`src/rtl/joy_serializer.sv`:
```
// Serial joystick responder: captures two DB9 ports and replays them as a 16-bit
// frame to an external joy_clk/joy_load_n master. All logic runs on the system clock.
module joy_serializer #(
  parameter int DEBOUNCE = 28000,
  parameter int DBW      = 15
) (
  input  logic       clk,
  input  logic       reset,
  input  logic [7:0] joy1_n,
  input  logic [7:0] joy2_n,
  input  logic       joy_clk,
  input  logic       joy_load_n,
  output logic       joy_data,
  output logic       frame_done
);

  localparam logic [DBW-1:0] DB_LAST = DBW'(DEBOUNCE - 1);

  logic [15:0]    btn_m;
  logic [15:0]    btn_s;
  logic [1:0]     clk_sync;
  logic [1:0]     load_sync;
  logic           clk_s;
  logic           load_s;
  logic           clk_p;
  logic [15:0]    acc;
  logic [DBW-1:0] cnt [16];
  logic [15:0]    load_word;
  logic [15:0]    sr;
  logic [4:0]     bitcnt;

  assign clk_s  = clk_sync[1];
  assign load_s = load_sync[1];

  // Button lines are held as {joy2_n, joy1_n}; released levels are 1.
  always_ff @(posedge clk) begin
    // NOTE: sequential state uses <= so every register samples pre-edge values.
    if (reset) begin
      btn_m     <= '1;
      btn_s     <= '1;
      clk_sync  <= '0;
      load_sync <= '1;
      clk_p     <= 1'b0;
    end else begin
      btn_m     <= {joy2_n, joy1_n};
      btn_s     <= btn_m;
      clk_sync  <= {clk_sync[0], joy_clk};
      load_sync <= {load_sync[0], joy_load_n};
      clk_p     <= clk_s;
    end
  end

  // A line is accepted only after DEBOUNCE consecutive cycles away from acc.
  always_ff @(posedge clk) begin
    if (reset) begin
      acc <= '1;
      // NOTE: cnt is a small register array, not a RAM, so resetting it is cheap and keeps acceptance deterministic.
      for (int i = 0; i < 16; i++) cnt[i] <= '0;
    end else begin
      for (int i = 0; i < 16; i++) begin
        if (DEBOUNCE == 0) begin
          acc[i] <= btn_s[i];
          cnt[i] <= '0;
        end else if (btn_s[i] == acc[i]) begin
          cnt[i] <= '0;
        end else if (cnt[i] == DB_LAST) begin
          acc[i] <= btn_s[i];
          cnt[i] <= '0;
        end else begin
          cnt[i] <= cnt[i] + 1'b1;
        end
      end
    end
  end

  // j1 up lands in sr[15] and j2 start in sr[0]: the frame is acc bit-reversed.
  always_comb begin
    // NOTE: default first so no path leaves load_word unassigned and infers a latch.
    load_word = '1;
    for (int i = 0; i < 16; i++) load_word[15-i] = acc[i];
  end

  always_ff @(posedge clk) begin
    if (reset) begin
      sr         <= '1;
      bitcnt     <= 5'd16;
      frame_done <= 1'b0;
    end else begin
      frame_done <= 1'b0;
      if (!load_s) begin
        sr     <= load_word;
        bitcnt <= '0;
      end else if (clk_s && !clk_p) begin
        sr <= {sr[14:0], 1'b1};
        if (bitcnt != 5'd16) bitcnt <= bitcnt + 1'b1;
        if (bitcnt == 5'd15) frame_done <= 1'b1;
      end
    end
  end

  assign joy_data = sr[15];

endmodule
```
`config.mk`:
```
export PLATFORM = asap7
export DESIGN_NAME = joy_serializer
export DESIGN_NICKNAME = d
export VERILOG_FILES = /design/src/rtl/joy_serializer.sv
export SDC_FILE = /design/constraint.sdc
export NUM_CORES = 1
export LEC_CHECK = 0
export BUFFER_PORTS_ARGS = -buffer_cell BUFx2_ASAP7_75t_R
export CAP_MARGIN = 20
export CORE_ASPECT_RATIO = 0.75
export CORE_MARGIN = 1.2
export CORE_UTILIZATION = 63
export CORNER = TC
export DETAILED_ROUTE_END_ITERATION = 6
export PLACE_DENSITY = 0.8
export RECOVER_POWER = 50
export SLEW_MARGIN = 15
export SYNTH_ARGS = -nofsm -noshare
export SYNTH_HDL_FRONTEND = slang
export SYNTH_SLANG_ARGS = --single-unit
export TNS_END_PERCENT = 1
```
`constraint.sdc`:
```
# times in ps, capacitances in fF
create_clock -name clk -period 331 [get_ports clk]
set_clock_uncertainty 10 [all_clocks]
set_input_delay 82.75 -clock clk [delete_from_list [all_inputs] [get_ports clk]]
set_output_delay 82.75 -clock clk [all_outputs]
set_load 1 [all_outputs]
```
# Word-level counts from Yosys, hierarchy flattened
# Memory sizes are Yosys's and may differ from the RTL's.
# Cells that the tools add are included.
[op_classes]
addsub = 17
mul = 0
n_div = 0
magnitude_cmp = 0
n_eq_ne = 36
shifts = 0
n_mux = 232
bitwise_logic = 66
reduce_logical = 22
[op_table]
columns = ["cell", "n"]
rows = [
  ["$mux 15", 48],
  ["$add 15x1->15 const B", 16],
  ["$eq 15x15->1 const B", 16],
  ["$mux 1", 179],
  ["$or 1x1->1", 48],
  ["$reduce_and 2->1", 18],
  ["$mux 16", 2],
  ["$not 1->1", 18],
  ["$eq 1x1->1", 16],
  ["$mux 5", 3],
  ["$add 5x1->5 const B", 1],
  ["$eq 5x4->1 const B", 1],
  ["$ne 5x5->1 const B", 1],
  ["$ne 2x1->1 const B", 2],
  ["$reduce_or 3->1", 1],
  ["$reduce_or 2->1", 1],
  ["$logic_and 1x1->1", 1],
  ["$logic_not 1->1", 1],
]
[totals]
reg_bits = 75
latchBits = 0
mem_bits_rw = 240
mem_bits_ro = 0
in_bits = 20
out_inout_bits = 2
wordCells = 399
n_memories = 1
[memory_table]
columns = ["memory", "words", "word_bits", "read_ports", "rd_clocked_by_memory_dff", "write_ports", "line", "source"]
rows = [
  ["cnt", 16, 15, 16, 0, 16, "27", "logic [DBW-1:0] cnt [16];"],
]

# Longest topological paths before layout
# Gate-level depths: netlist of run 1.
[logic_depth]
word_depth = 7
ltp_mapped = 7
mapped_depth_nobuf = 4

# Worst setup path before layout of run 1
# No wires, ideal clock.
[synth_timing]
path_type = "input port to flip-flop"
start = "in reset"
end = "mem cnt[6][10] (netlist: cnt[0][100])"
setup_ps = 20.3
arrival_ps = 260.5
required_time_ps = 300.7
slack_ps = 40.2
cell_stages = 7
path_buffers = 3
path_cell_list = "BUFx2 -> INVx1 -> BUFx2 -> AND2x2 -> OA21x2 -> BUFx2 -> AND3x1"
[synth_rtl]
columns = ["item", "line", "source"]
rows = [
  ["from (decl)", "8", "input logic reset,"],
  ["to (decl)", "27", ""],
]

==> key figures, run 1 <==
Status
  • Status: finished clean

Synthesis
  • Post-synth top area cell: DFFHQNx1
  • Avg Cell Area, Syn: around 0.14 µm²
  • Fraction of registers with async set/reset: 0
  • Yosys Warn Count: 1
  • Syn Nets: 1430
  • #FFs+latches synth: 315
  • Sequential fraction of the synthesis area: 0.464
  • Top cell type's share of synthesized area: 0.464
  • Largest cells by area after synthesis: DFFHQNx1, AND3x1, NAND2x1
  • Synthesized instance count: 1410
  • Top FF cell, synth: DFFHQNx1
  • Mapped cell area: approximately 200 µm²
  • Most common cell in the netlist: DFFHQNx1
  • Post-synth top cells: DFFHQNx1, AND3x1, NAND2x1
  • Cell variety after synth: 27

Cells and area
  • Layout Cells excl Fill: 1580
  • Layout area overhead: 6.00%
  • Share of cells above drive strength 1: 0.276
  • ANT cells: 0
  • Final nets: between 1000 and 1500
  • Util after Layout: 0.680

Timing
  • F_max: 3.31 GHz
  • Final hold vios: 0
  • Final Cycle Share: 0.913
  • Pins over their slew limit: 0
  • Setup violators final: 0
  • Post-route setup TNS: 0 ps
  • Final Critical Period: 302 ps
  • RSZ-0062 raised after global routing: no
  • Max-slew headroom: 0.383
  • Worst-margin pin slew: a little under 200 ps

Placement
  • Number of port buffers: 21
  • Placed insts: ~1500
  • Gpl congestion: 0.539
  • DP Wirelength: 1900 µm

Setup path
  • Startpoint Class: flop
  • Top fanout value on the critical path: 14
  • Setup crit end kind: flop
  • Worst EP required: 410 ps
  • Kind of critical path: reg -> reg
  • Crit path DAT: about 380 ps

Power
  • PwrDens: 9920 nW/µm²
  • Flop pwr share: 0.551
  • VDD IR-drop max: between 5000 and 6000 µV
  • Overall power: 2080 µW
  • Switching pwr: ~420 µW
  • Pint: 1670 µW
  • Clock network power share: 0.423
  • Switch share: 0.200
  • Pleak: 0.189 µW
  • Comb power frac: 0.026

Die
  • Ports: 22
  • Chip width: approximately 23 µm
  • FP Rows: 56
  • Core area: 309 µm²
  • Die ar.: around 400 µm²
  • Chip height: 17.8 µm
  • Initial core utilization: 0.642

Route
  • WL/cell: 1.78 µm
  • Vias: 12100
  • Routed vias/inst: 7.64
  • Final WL: 2820 µm
  • Drt pass-1 iters: 4
  • Antenna viol nets, final: 0
  • DRT iter0 DRCs: 278
  • # DRC: 0

GRT
  • First-pass GRT wire length: 4790 µm
  • Pin count of the biggest net entering global routing: 52
  • Global-route usage over all layers: 0.0825
  • GR Overflow Total: 0
  • Vias in the first global route: 11000

CTS
  • CTS H-Tree Depth: 2
  • Worst-skew pair later-pin latency: 97 ps
  • Root Buffer: BUFx4
  • Clock edge transition at the registers on the reported setup and hold paths: 17 ps
  • TritonCTS clock tree: done
  • Clk buf depth: 3
  • CTS Sinks: 315
  • Num CTS Buffers: 36

Flow run
  • Max-Cap Viols: 0

Hold path
  • Hold WC Path Type: in -> reg
==> kinds of logic (layout without fill, tap and decap cells) <==
logic type | count (synthesis) | count (layout) | synth area share
AND/OR/NAND/NOR | 745 | 745 | 0.346
flip-flops | 315 | 315 | 0.464
AO/OA/AOI/OAI | 166 | 166 | 0.102
buffers and inverters | 119 | 177 | 0.0363
XOR/XNOR | 65 | 65 | 0.0526
==> flip-flops by register name, summed over array words and instances, names as in the netlist <==
signal and cells:
bitcnt 5, clk_p 1, btn_s 16, frame_done 1
sr 16, acc 16, load_sync 2, clk_sync 2
btn_m 16, cnt 240
==> worst max-delay path, stage by stage, from the launching register on <==
cell and delay [ps]:
DFFHQNx1 64, OR5x1 73, OR4x1 54, OA21x2 45, OA211x2 47
==> metal layers <==
layer  wire length, µm  vias to the layer above  part of all wire  GRT usage
M4                 171                       65             0.061     0.0198
M7                   0                        -                 0          0
M2                1250                     6545              0.44      0.207
M5                  62                        0             0.022     0.0172
M3                1330                      455              0.47      0.159
M1                   -                     5003                 -          -
M6                   0                        0                 0          0
==> cell usage in the layout (no fill, tap or decap) <==
master,instances
DFFHQNx1,315
AND3x1,167
NAND2x1,142
OR3x1,109
OAI21x1,83
OR2x2,82
AND2x2,77
OR4x1,68
BUFx2,67
INVx1,56
XOR2x2,54
OR5x1,53
BUFx8,32
NOR2x1,27
OA211x2,25
AO21x1,19
OA21x2,18
AOI211x1,14
XNOR2x2,11
BUFx4f,7
AND3x2,5
AO31x2,5
AND4x1,5
AND2x4,5
BUFx4,5
BUFx3,4
NOR3x1,3
BUFx10,3
NAND3x1,2
OA31x2,2
INVx3,2
BUFx24,1
==> worst paths after layout <==
check	startpoint	endpoint	slack, ps	cells after the start
hold reg to reg	btn_m[3]	btn_s[3]	31	1
setup / recovery	cnt[1][31]	cnt[1][42]	29	4
hold / removal	joy2_n[6]	btn_m[14]	14	3
setup reg to reg	cnt[1][31]	cnt[1][42]	29	4
==> stage by stage <==
stage               cell area [µm²]  hold WS, ps  worst slack, ps
global placement                200         35.7             34.7
CTS                             210         10.3             32.1
floorplan                       198         35.7             40.2
finish                          210         14.0             28.9
detailed placement              200         35.9             33.5
global route                    210         5.71             24.3
==> area by class of cell <==
cell class	instances	area (µm²)
fill	1530	98.6
timing repair buffer	58	4.29
sequential	315	91.9
clock buffer	61	8.92
inverter	56	2.45
clock inverter	2	0.146
multi-input combinational	976	99.1
tap	112	3.27
==> power by group through the flow <==
| stage | sequential [µW] | combinational (µW) | clock (µW) |
|---|---|---|---|
| floorplan | 1180 | 42.6 | 0 |
| global placement | 1180 | 51.1 | 0 |
| detailed placement | 1180 | 51.5 | 0 |
| finish | 1150 | 53.4 | 881 |
| global route | 1150 | 56.7 | 931 |
| CTS | 1150 | 55.3 | 894 |
==> what timing repair did <==
action	CTS	global route
hold buffers	18	0
hold endpoints to repair	18	0
resized for setup	0	0
setup buffers	0	0
Power figures use the tool's default switching activity.
==> run 2, diff against run 1 <==
--- a/config.mk
+++ b/config.mk
@@ -9,11 +9,12 @@
 export CAP_MARGIN = 20
 export CORE_ASPECT_RATIO = 0.75
 export CORE_MARGIN = 1.2
-export CORE_UTILIZATION = 63
+export CORE_UTILIZATION = 57
 export CORNER = TC
 export DETAILED_ROUTE_END_ITERATION = 6
-export PLACE_DENSITY = 0.8
+export PLACE_DENSITY = 0.76
 export RECOVER_POWER = 50
+export REMOVE_ABC_BUFFERS = 1
 export SLEW_MARGIN = 15
 export SYNTH_ARGS = -nofsm -noshare
 export SYNTH_HDL_FRONTEND = slang
==> constraint.sdc (replaced) <==
# times in ps, capacitances in fF
create_clock -name clk -period 269 [get_ports clk]
set_clock_uncertainty 10 [all_clocks]
set_input_delay 67.25 -clock clk [delete_from_list [all_inputs] [get_ports clk]]
set_output_delay 67.25 -clock clk [all_outputs]
set_load 1 [all_outputs]
==> run 2 against run 1 <==
  * The flow now finishes with violations (setup timing)
  * Via count grew 5.7%
  * Fmax grew 12%
  * Non-clock buffer count grew 180
  * Register-to-register slack lost 29 ps
  * First-iteration DRC count grew 7.6%
  * Utilization shrank 2.3 points
  * Routed wire length grew 5.9%
  * Design area grew 6.9%
  * Sequential share of layout area shrank 2.8 points
  * Die area grew 9.2%
  * Worst hold slack lost 5.9 ps
  * Critical path type unchanged
  * Largest cell class unchanged
  * Highest routed layer unchanged
==> key figures, run 2 (synthesis gave the netlist of run 1 again) <==
Status
  • Status: complete, but fails checks
  • Failing checks: setup timing

Route
  • Antenna viol nets, final: 0
  • DRT iter0 DRCs: 299
  • # DRC: 0
  • WL/cell: 1.72 µm
  • M4 wire len: roughly 190 µm
  • Wire length on M2: roughly 1300 µm
  • Routed vias/inst: about 7.4
  • WL M3: 1390 µm
  • Final WL: 2980 µm
  • Drt pass-1 iters: 4
  • Vias: between 10000 and 15000

Die
  • Ports: 22
  • Core area: between 300 and 400 µm²
  • Initial core utilization: 0.580
  • Die ar.: approximately 440 µm²
  • Chip height: 18.5 µm
  • FP Rows: 59
  • Chip width: 23.9 µm

Timing
  • Setup violators final: 1
  • Final Critical Period: 269 ps
  • Final Cycle Share: 1.00
  • Worst Hold Margin: slightly above 8 ps
  • Pins over their slew limit: 0
  • Post-route setup TNS: -0.214 ps
  • F_max: 3.71 GHz
  • Final hold vios: 0
  • RSZ-0062 raised after global routing: yes
  • Worst-margin pin slew: around 160 ps
  • Max-slew headroom: 0.497
  • PnR worst setup slack: -0.214 ps

GRT
  • GR Overflow Total: 0
  • Vias in the first global route: 11700
  • First-pass GRT wire length: 5070 µm
  • Pin count of the biggest net entering global routing: 37
  • Global-route usage over all layers: 0.0804

Setup path
  • CP startpoint: cnt[0][45]
  • Startpoint Class: flop
  • Worst r2r src: cnt[0][45]
  • Kind of critical path: reg -> reg
  • Crit path DAT: roughly 330 ps
  • Top fanout value on the critical path: 6
  • Worst EP required: 333 ps
  • Setup crit end kind: flop

CTS
  • Clk buf depth: 3
  • CTS H-Tree Depth: 1
  • Clock edge transition at the registers on the reported setup and hold paths: approximately 20 ps
  • Worst-skew pair later-pin latency: 85 ps
  • TritonCTS clock tree: done
  • Root Buffer: BUFx8
  • CTS Sinks: ~320
  • Num CTS Buffers: 17

Cells and area
  • Max reg flops: 240
  • Post-route cell area: 224 µm²
  • Share of cells above drive strength 1: 0.343
  • Top reg by flops: cnt
  • Layout area overhead: 13.3%
  • ANT cells: 0
  • Most frequent cells in the layout: DFFHQNx1, BUFx3, AND3x1
  • Commonest non-fill, non-tap cell in the layout: DFFHQNx1
  • Util after Layout: 0.657
  • Final nets: 1625

Placement
  • Number of port buffers: 21
  • Cell Area, Placed: 215 µm²
  • DP Wirelength: around 2100 µm
  • Gpl congestion: 0.545

Power
  • VDD IR-drop max: 7670 µV
  • PwrDens: roughly 11000 nW/µm²
  • Overall power: 2470 µW
  • Pleak: 0.225 µW

Flow run
  • Max-Cap Viols: 0

Hold path
  • Hold WC Path Type: in -> reg
  • Min-delay src: joy1_n[5]
run 2: per-stage QoR:
step / setup WS [ps] / instances
6_report: -0.214 / 1732
5_1_grt: -6.70 / 1732
4_1_cts: -3.93 / 1725
3_5_place_dp: -8.62 / 1676
3_3_place_gp: -6.01 / 1676
2_1_floorplan: -76.2 / 1347
run 2: critical path, stage by stage, from the launching register on:
cell and delay, ps:
DFFHQNx1 54, OR5x1 54, BUFx3 27, OR5x1 59
XOR2x2 39, AND2x4 18
run 2: path summary, 6_finish.rpt:
| kind | end | slack, ps | cells after the start |
|---|---|---|---|
| max | cnt[0][55] | -0.2 | 5 |
| min | btn_m[5] | 8 | 3 |
| max reg2reg | cnt[0][55] | -0.2 | 5 |
| min reg2reg | btn_s[15] | 29 | 1 |
run 2: metal layers:
layer,vias to the layer above,share of wire,global-route usage
M1,5313,-,-
M2,6910,0.45,0.211
M3,493,0.47,0.156
M4,37,0.065,0.0133
M5,0,0.018,0.0112
M6,0,0,0
M7,-,0,0
run 2: where the power goes:
group	total [µW]	switching [µW]	internal, µW
combinational	74.6	36.9	37.5
clock	994	459	535
sequential	1410	8.01	1400
run 2: area by class of cell:
| cell class | count | area (µm²) |
|---|---|---|
| timing repair buffer | 238 | 20.3 |
| fill | 1621 | 117 |
| multi-input combinational | 977 | 99.2 |
| sequential | 315 | 91.9 |
| inverter | 56 | 2.45 |
| clock buffer | 27 | 6.85 |
| clock inverter | 1 | 0.350 |
| tap | 118 | 3.44 |
run 2: what timing repair did:
| item | CTS | global route |
|---|---|---|
| hold buffers | 18 | 0 |
| gates resized for setup | 1 | 2 |
| endpoints found under the setup margin | 10 | 32 |
| setup buffers | 3 | 6 |
| gates cloned | 0 | 1 |
| endpoints found under the hold margin | 18 | 0 |
| pin swaps | 8 | 35 |
==> run 3, diff against run 2 <==
--- a/config.mk
+++ b/config.mk
@@ -8,7 +8,7 @@
 export BUFFER_PORTS_ARGS = -buffer_cell BUFx2_ASAP7_75t_R
 export CAP_MARGIN = 20
 export CORE_ASPECT_RATIO = 0.75
-export CORE_MARGIN = 1.2
+export CORE_MARGIN = 2
 export CORE_UTILIZATION = 57
 export CORNER = TC
 export DETAILED_ROUTE_END_ITERATION = 6
@@ -19,4 +19,4 @@
 export SYNTH_ARGS = -nofsm -noshare
 export SYNTH_HDL_FRONTEND = slang
 export SYNTH_SLANG_ARGS = --single-unit
-export TNS_END_PERCENT = 1
+export TNS_END_PERCENT = 100
==> run 3 against run 2 <==
  * The flow still finishes with violations (setup timing)
  * Design area is 0.35% higher
  * Fmax barely moved
  * Non-clock buffer count up 10
  * Sequential power about the same
  * Final cell count grew 0.69%
  * Utilization increased by 0.23 points
  * First-iteration DRC count decreased by 6.4%
  * Combinational power is 3.5% higher
  * Total power shrank 1.4%
  * Routed wire length is 3.4% higher
  * Global-route usage shrank 1.0 points
  * Critical path type unchanged
==> key figures, run 3 (synthesis gave the netlist of run 1 again) <==
CTS
  • Clk buf depth: 3
  • Num CTS Buffers: 17
  • Root Buffer: BUFx8
  • Worst-skew pair later-pin latency: 89 ps
  • CTS Sinks: 315
  • Post-CTS resize count: 0
  • CTS H-Tree Depth: 1
  • TritonCTS clock tree: done
  • Clock edge transition at the registers on the reported setup and hold paths: 19 ps

Timing
  • RSZ-0062 raised after global routing: yes
  • Setup violators final: 1
  • Worst Hold Margin: 7.20 ps
  • PnR worst setup slack: -0.0351 ps
  • F_max: 3.72 GHz
  • Worst-margin pin slew: 200 ps
  • Max-slew headroom: 0.374
  • Final Cycle Share: 1.00
  • Final Critical Period: roughly 270 ps
  • Final hold vios: 0
  • Pins over their slew limit: 0

Die
  • Die ar.: a little over 500 µm²
  • Chip width: 25.5 µm
  • Core area: 342 µm²
  • FP Rows: around 60
  • Chip height: 20.1 µm
  • Initial core utilization: 0.580
  • Ports: 22

GRT
  • Pin count of the biggest net entering global routing: 52
  • GR Overflow Total: 0
  • Global-route usage over all layers: 0.0702
  • First-pass GRT wire length: ~5200 µm
  • Vias in the first global route: 11800

Route
  • Drt pass-1 iters: 4
  • Vias: 12700
  • DRT iter0 DRCs: 280
  • # DRC: 0
  • WL/cell: approximately 1.8 µm
  • Antenna viol nets, final: 0
  • Final WL: just over 3000 µm
  • Routed vias/inst: about 7.3

Setup path
  • Worst setup endpoint: cnt[0][55]
  • Setup crit end kind: flop
  • Worst r2r src: cnt[0][46]
  • Crit path DAT: 335 ps
  • Depth of the most critical reg-to-reg path: 5
  • CP startpoint: cnt[0][46]
  • Crit path largest cell delay: 58 ps
  • Worst path cell trace: OR5x1 -> BUFx3 -> OR5x1 -> XOR2x2 -> AND2x4
  • Kind of critical path: reg -> reg
  • Worst EP required: around 330 ps
  • RR Endpoint: cnt[0][55]
  • Top fanout value on the critical path: 6
  • Slowest stage cell, crit path: OR5x1
  • R2R Setup Slk: -0.04 ps
  • Startpoint Class: flop
  • Cell mode on critical path: OR5x1

Cells and area
  • Max reg flops: 240
  • Most frequent cells in the layout: DFFHQNx1, AND3x1, BUFx3
  • Fillers: ~1700
  • ANT cells: 0
  • Layout area overhead: 13.7%
  • Share of cells above drive strength 1: 0.346
  • Commonest non-fill, non-tap cell in the layout: DFFHQNx1
  • Top reg by flops: cnt
  • Final nets: 1637

Status
  • Failing checks: setup timing
  • Status: complete, but fails checks

Flow run
  • Max-Cap Viols: 0

Placement
  • Number of port buffers: 21
  • DP Wirelength: between 2000 and 2500 µm
  • Gpl congestion: 0.531

Power
  • PwrDens: 10800 nW/µm²
  • Overall power: 2440 µW
  • Pleak: 0.227 µW
  • VDD IR-drop max: 9720 µV

Hold path
  • Hold WC Path Type: in -> reg
==> run 3: layout make-up <==
type	instances	area [µm²]	area share
well taps	118	3.44	0.0153
inverters	56	2.45	0.0109
multi-input cells	979	99.4	0.441
repair buffers	248	21.3	0.0946
flip-flops and latches	315	91.9	0.408
clock inverters	5	0.773	0.00343
clock buffers	23	6.02	0.0267
==> run 3: metal layers <==
| layer | vias up | track usage | part of all wire | wire length, µm |
|---|---|---|---|---|
| M2 | 6892 | 0.185 | 0.45 | 1390 |
| M4 | 41 | 0.0133 | 0.064 | 198 |
| M6 | 0 | 0 | 0 | 0 |
| M3 | 452 | 0.134 | 0.47 | 1440 |
| M5 | 0 | 0.0103 | 0.018 | 56 |
| M7 | - | 0 | 0 | 0 |
| M1 | 5341 | - | - | - |
==> run 3: report_power, final <==
part / switching (µW) / internal, µW
sequential: 7.89 / 1400
clock: 474 / 483
combinational: 37.9 / 39.2
==> run 3: worst min path at each step <==
stage	start	cells after the start	end	slack, ps
floorplan	btn_m[0]	1	btn_s[0]	36
finish	joy2_n[4]	3	btn_m[12]	7
global placement	btn_m[2]	1	btn_s[2]	36
global route	joy2_n[4]	3	btn_m[12]	3
detailed placement	btn_m[12]	1	btn_s[12]	36
CTS	joy_clk	3	clk_sync[0]	5
==> run 3: metrics by stage <==
| step | utilization | area, µm² | cells | worst slack [ps] | TNS [ps] |
|---|---|---|---|---|---|
| detailed placement | 0.628 | 214 | 1663 | -7.21 | -15.4 |
| global route | 0.660 | 225 | 1744 | -3.88 | -12.5 |
| floorplan | - | 193 | 1347 | -76.2 | -14514 |
| CTS | 0.653 | 223 | 1716 | -1.73 | -1.73 |
| global placement | 0.628 | 214 | 1663 | -3.12 | -3.55 |
| finish | 0.660 | 225 | 1744 | -0.0351 | -0.0351 |
==> run 3: critical path, delay by kind of cell (launching register included) <==
family                 cells  cell delay (ps)
buffers and inverters      1               26
XOR/XNOR                   1               39
AND/OR/NAND/NOR            3              125
flip-flops                 1               56
==> run 3: repair_timing <==
action                                 CTS  global route
cloned                                   0             3
hold buffers                            18             0
endpoints found under the hold margin   18             0
pin swaps                                6            25
setup endpoints to repair               10            37
setup buffers                            7            25
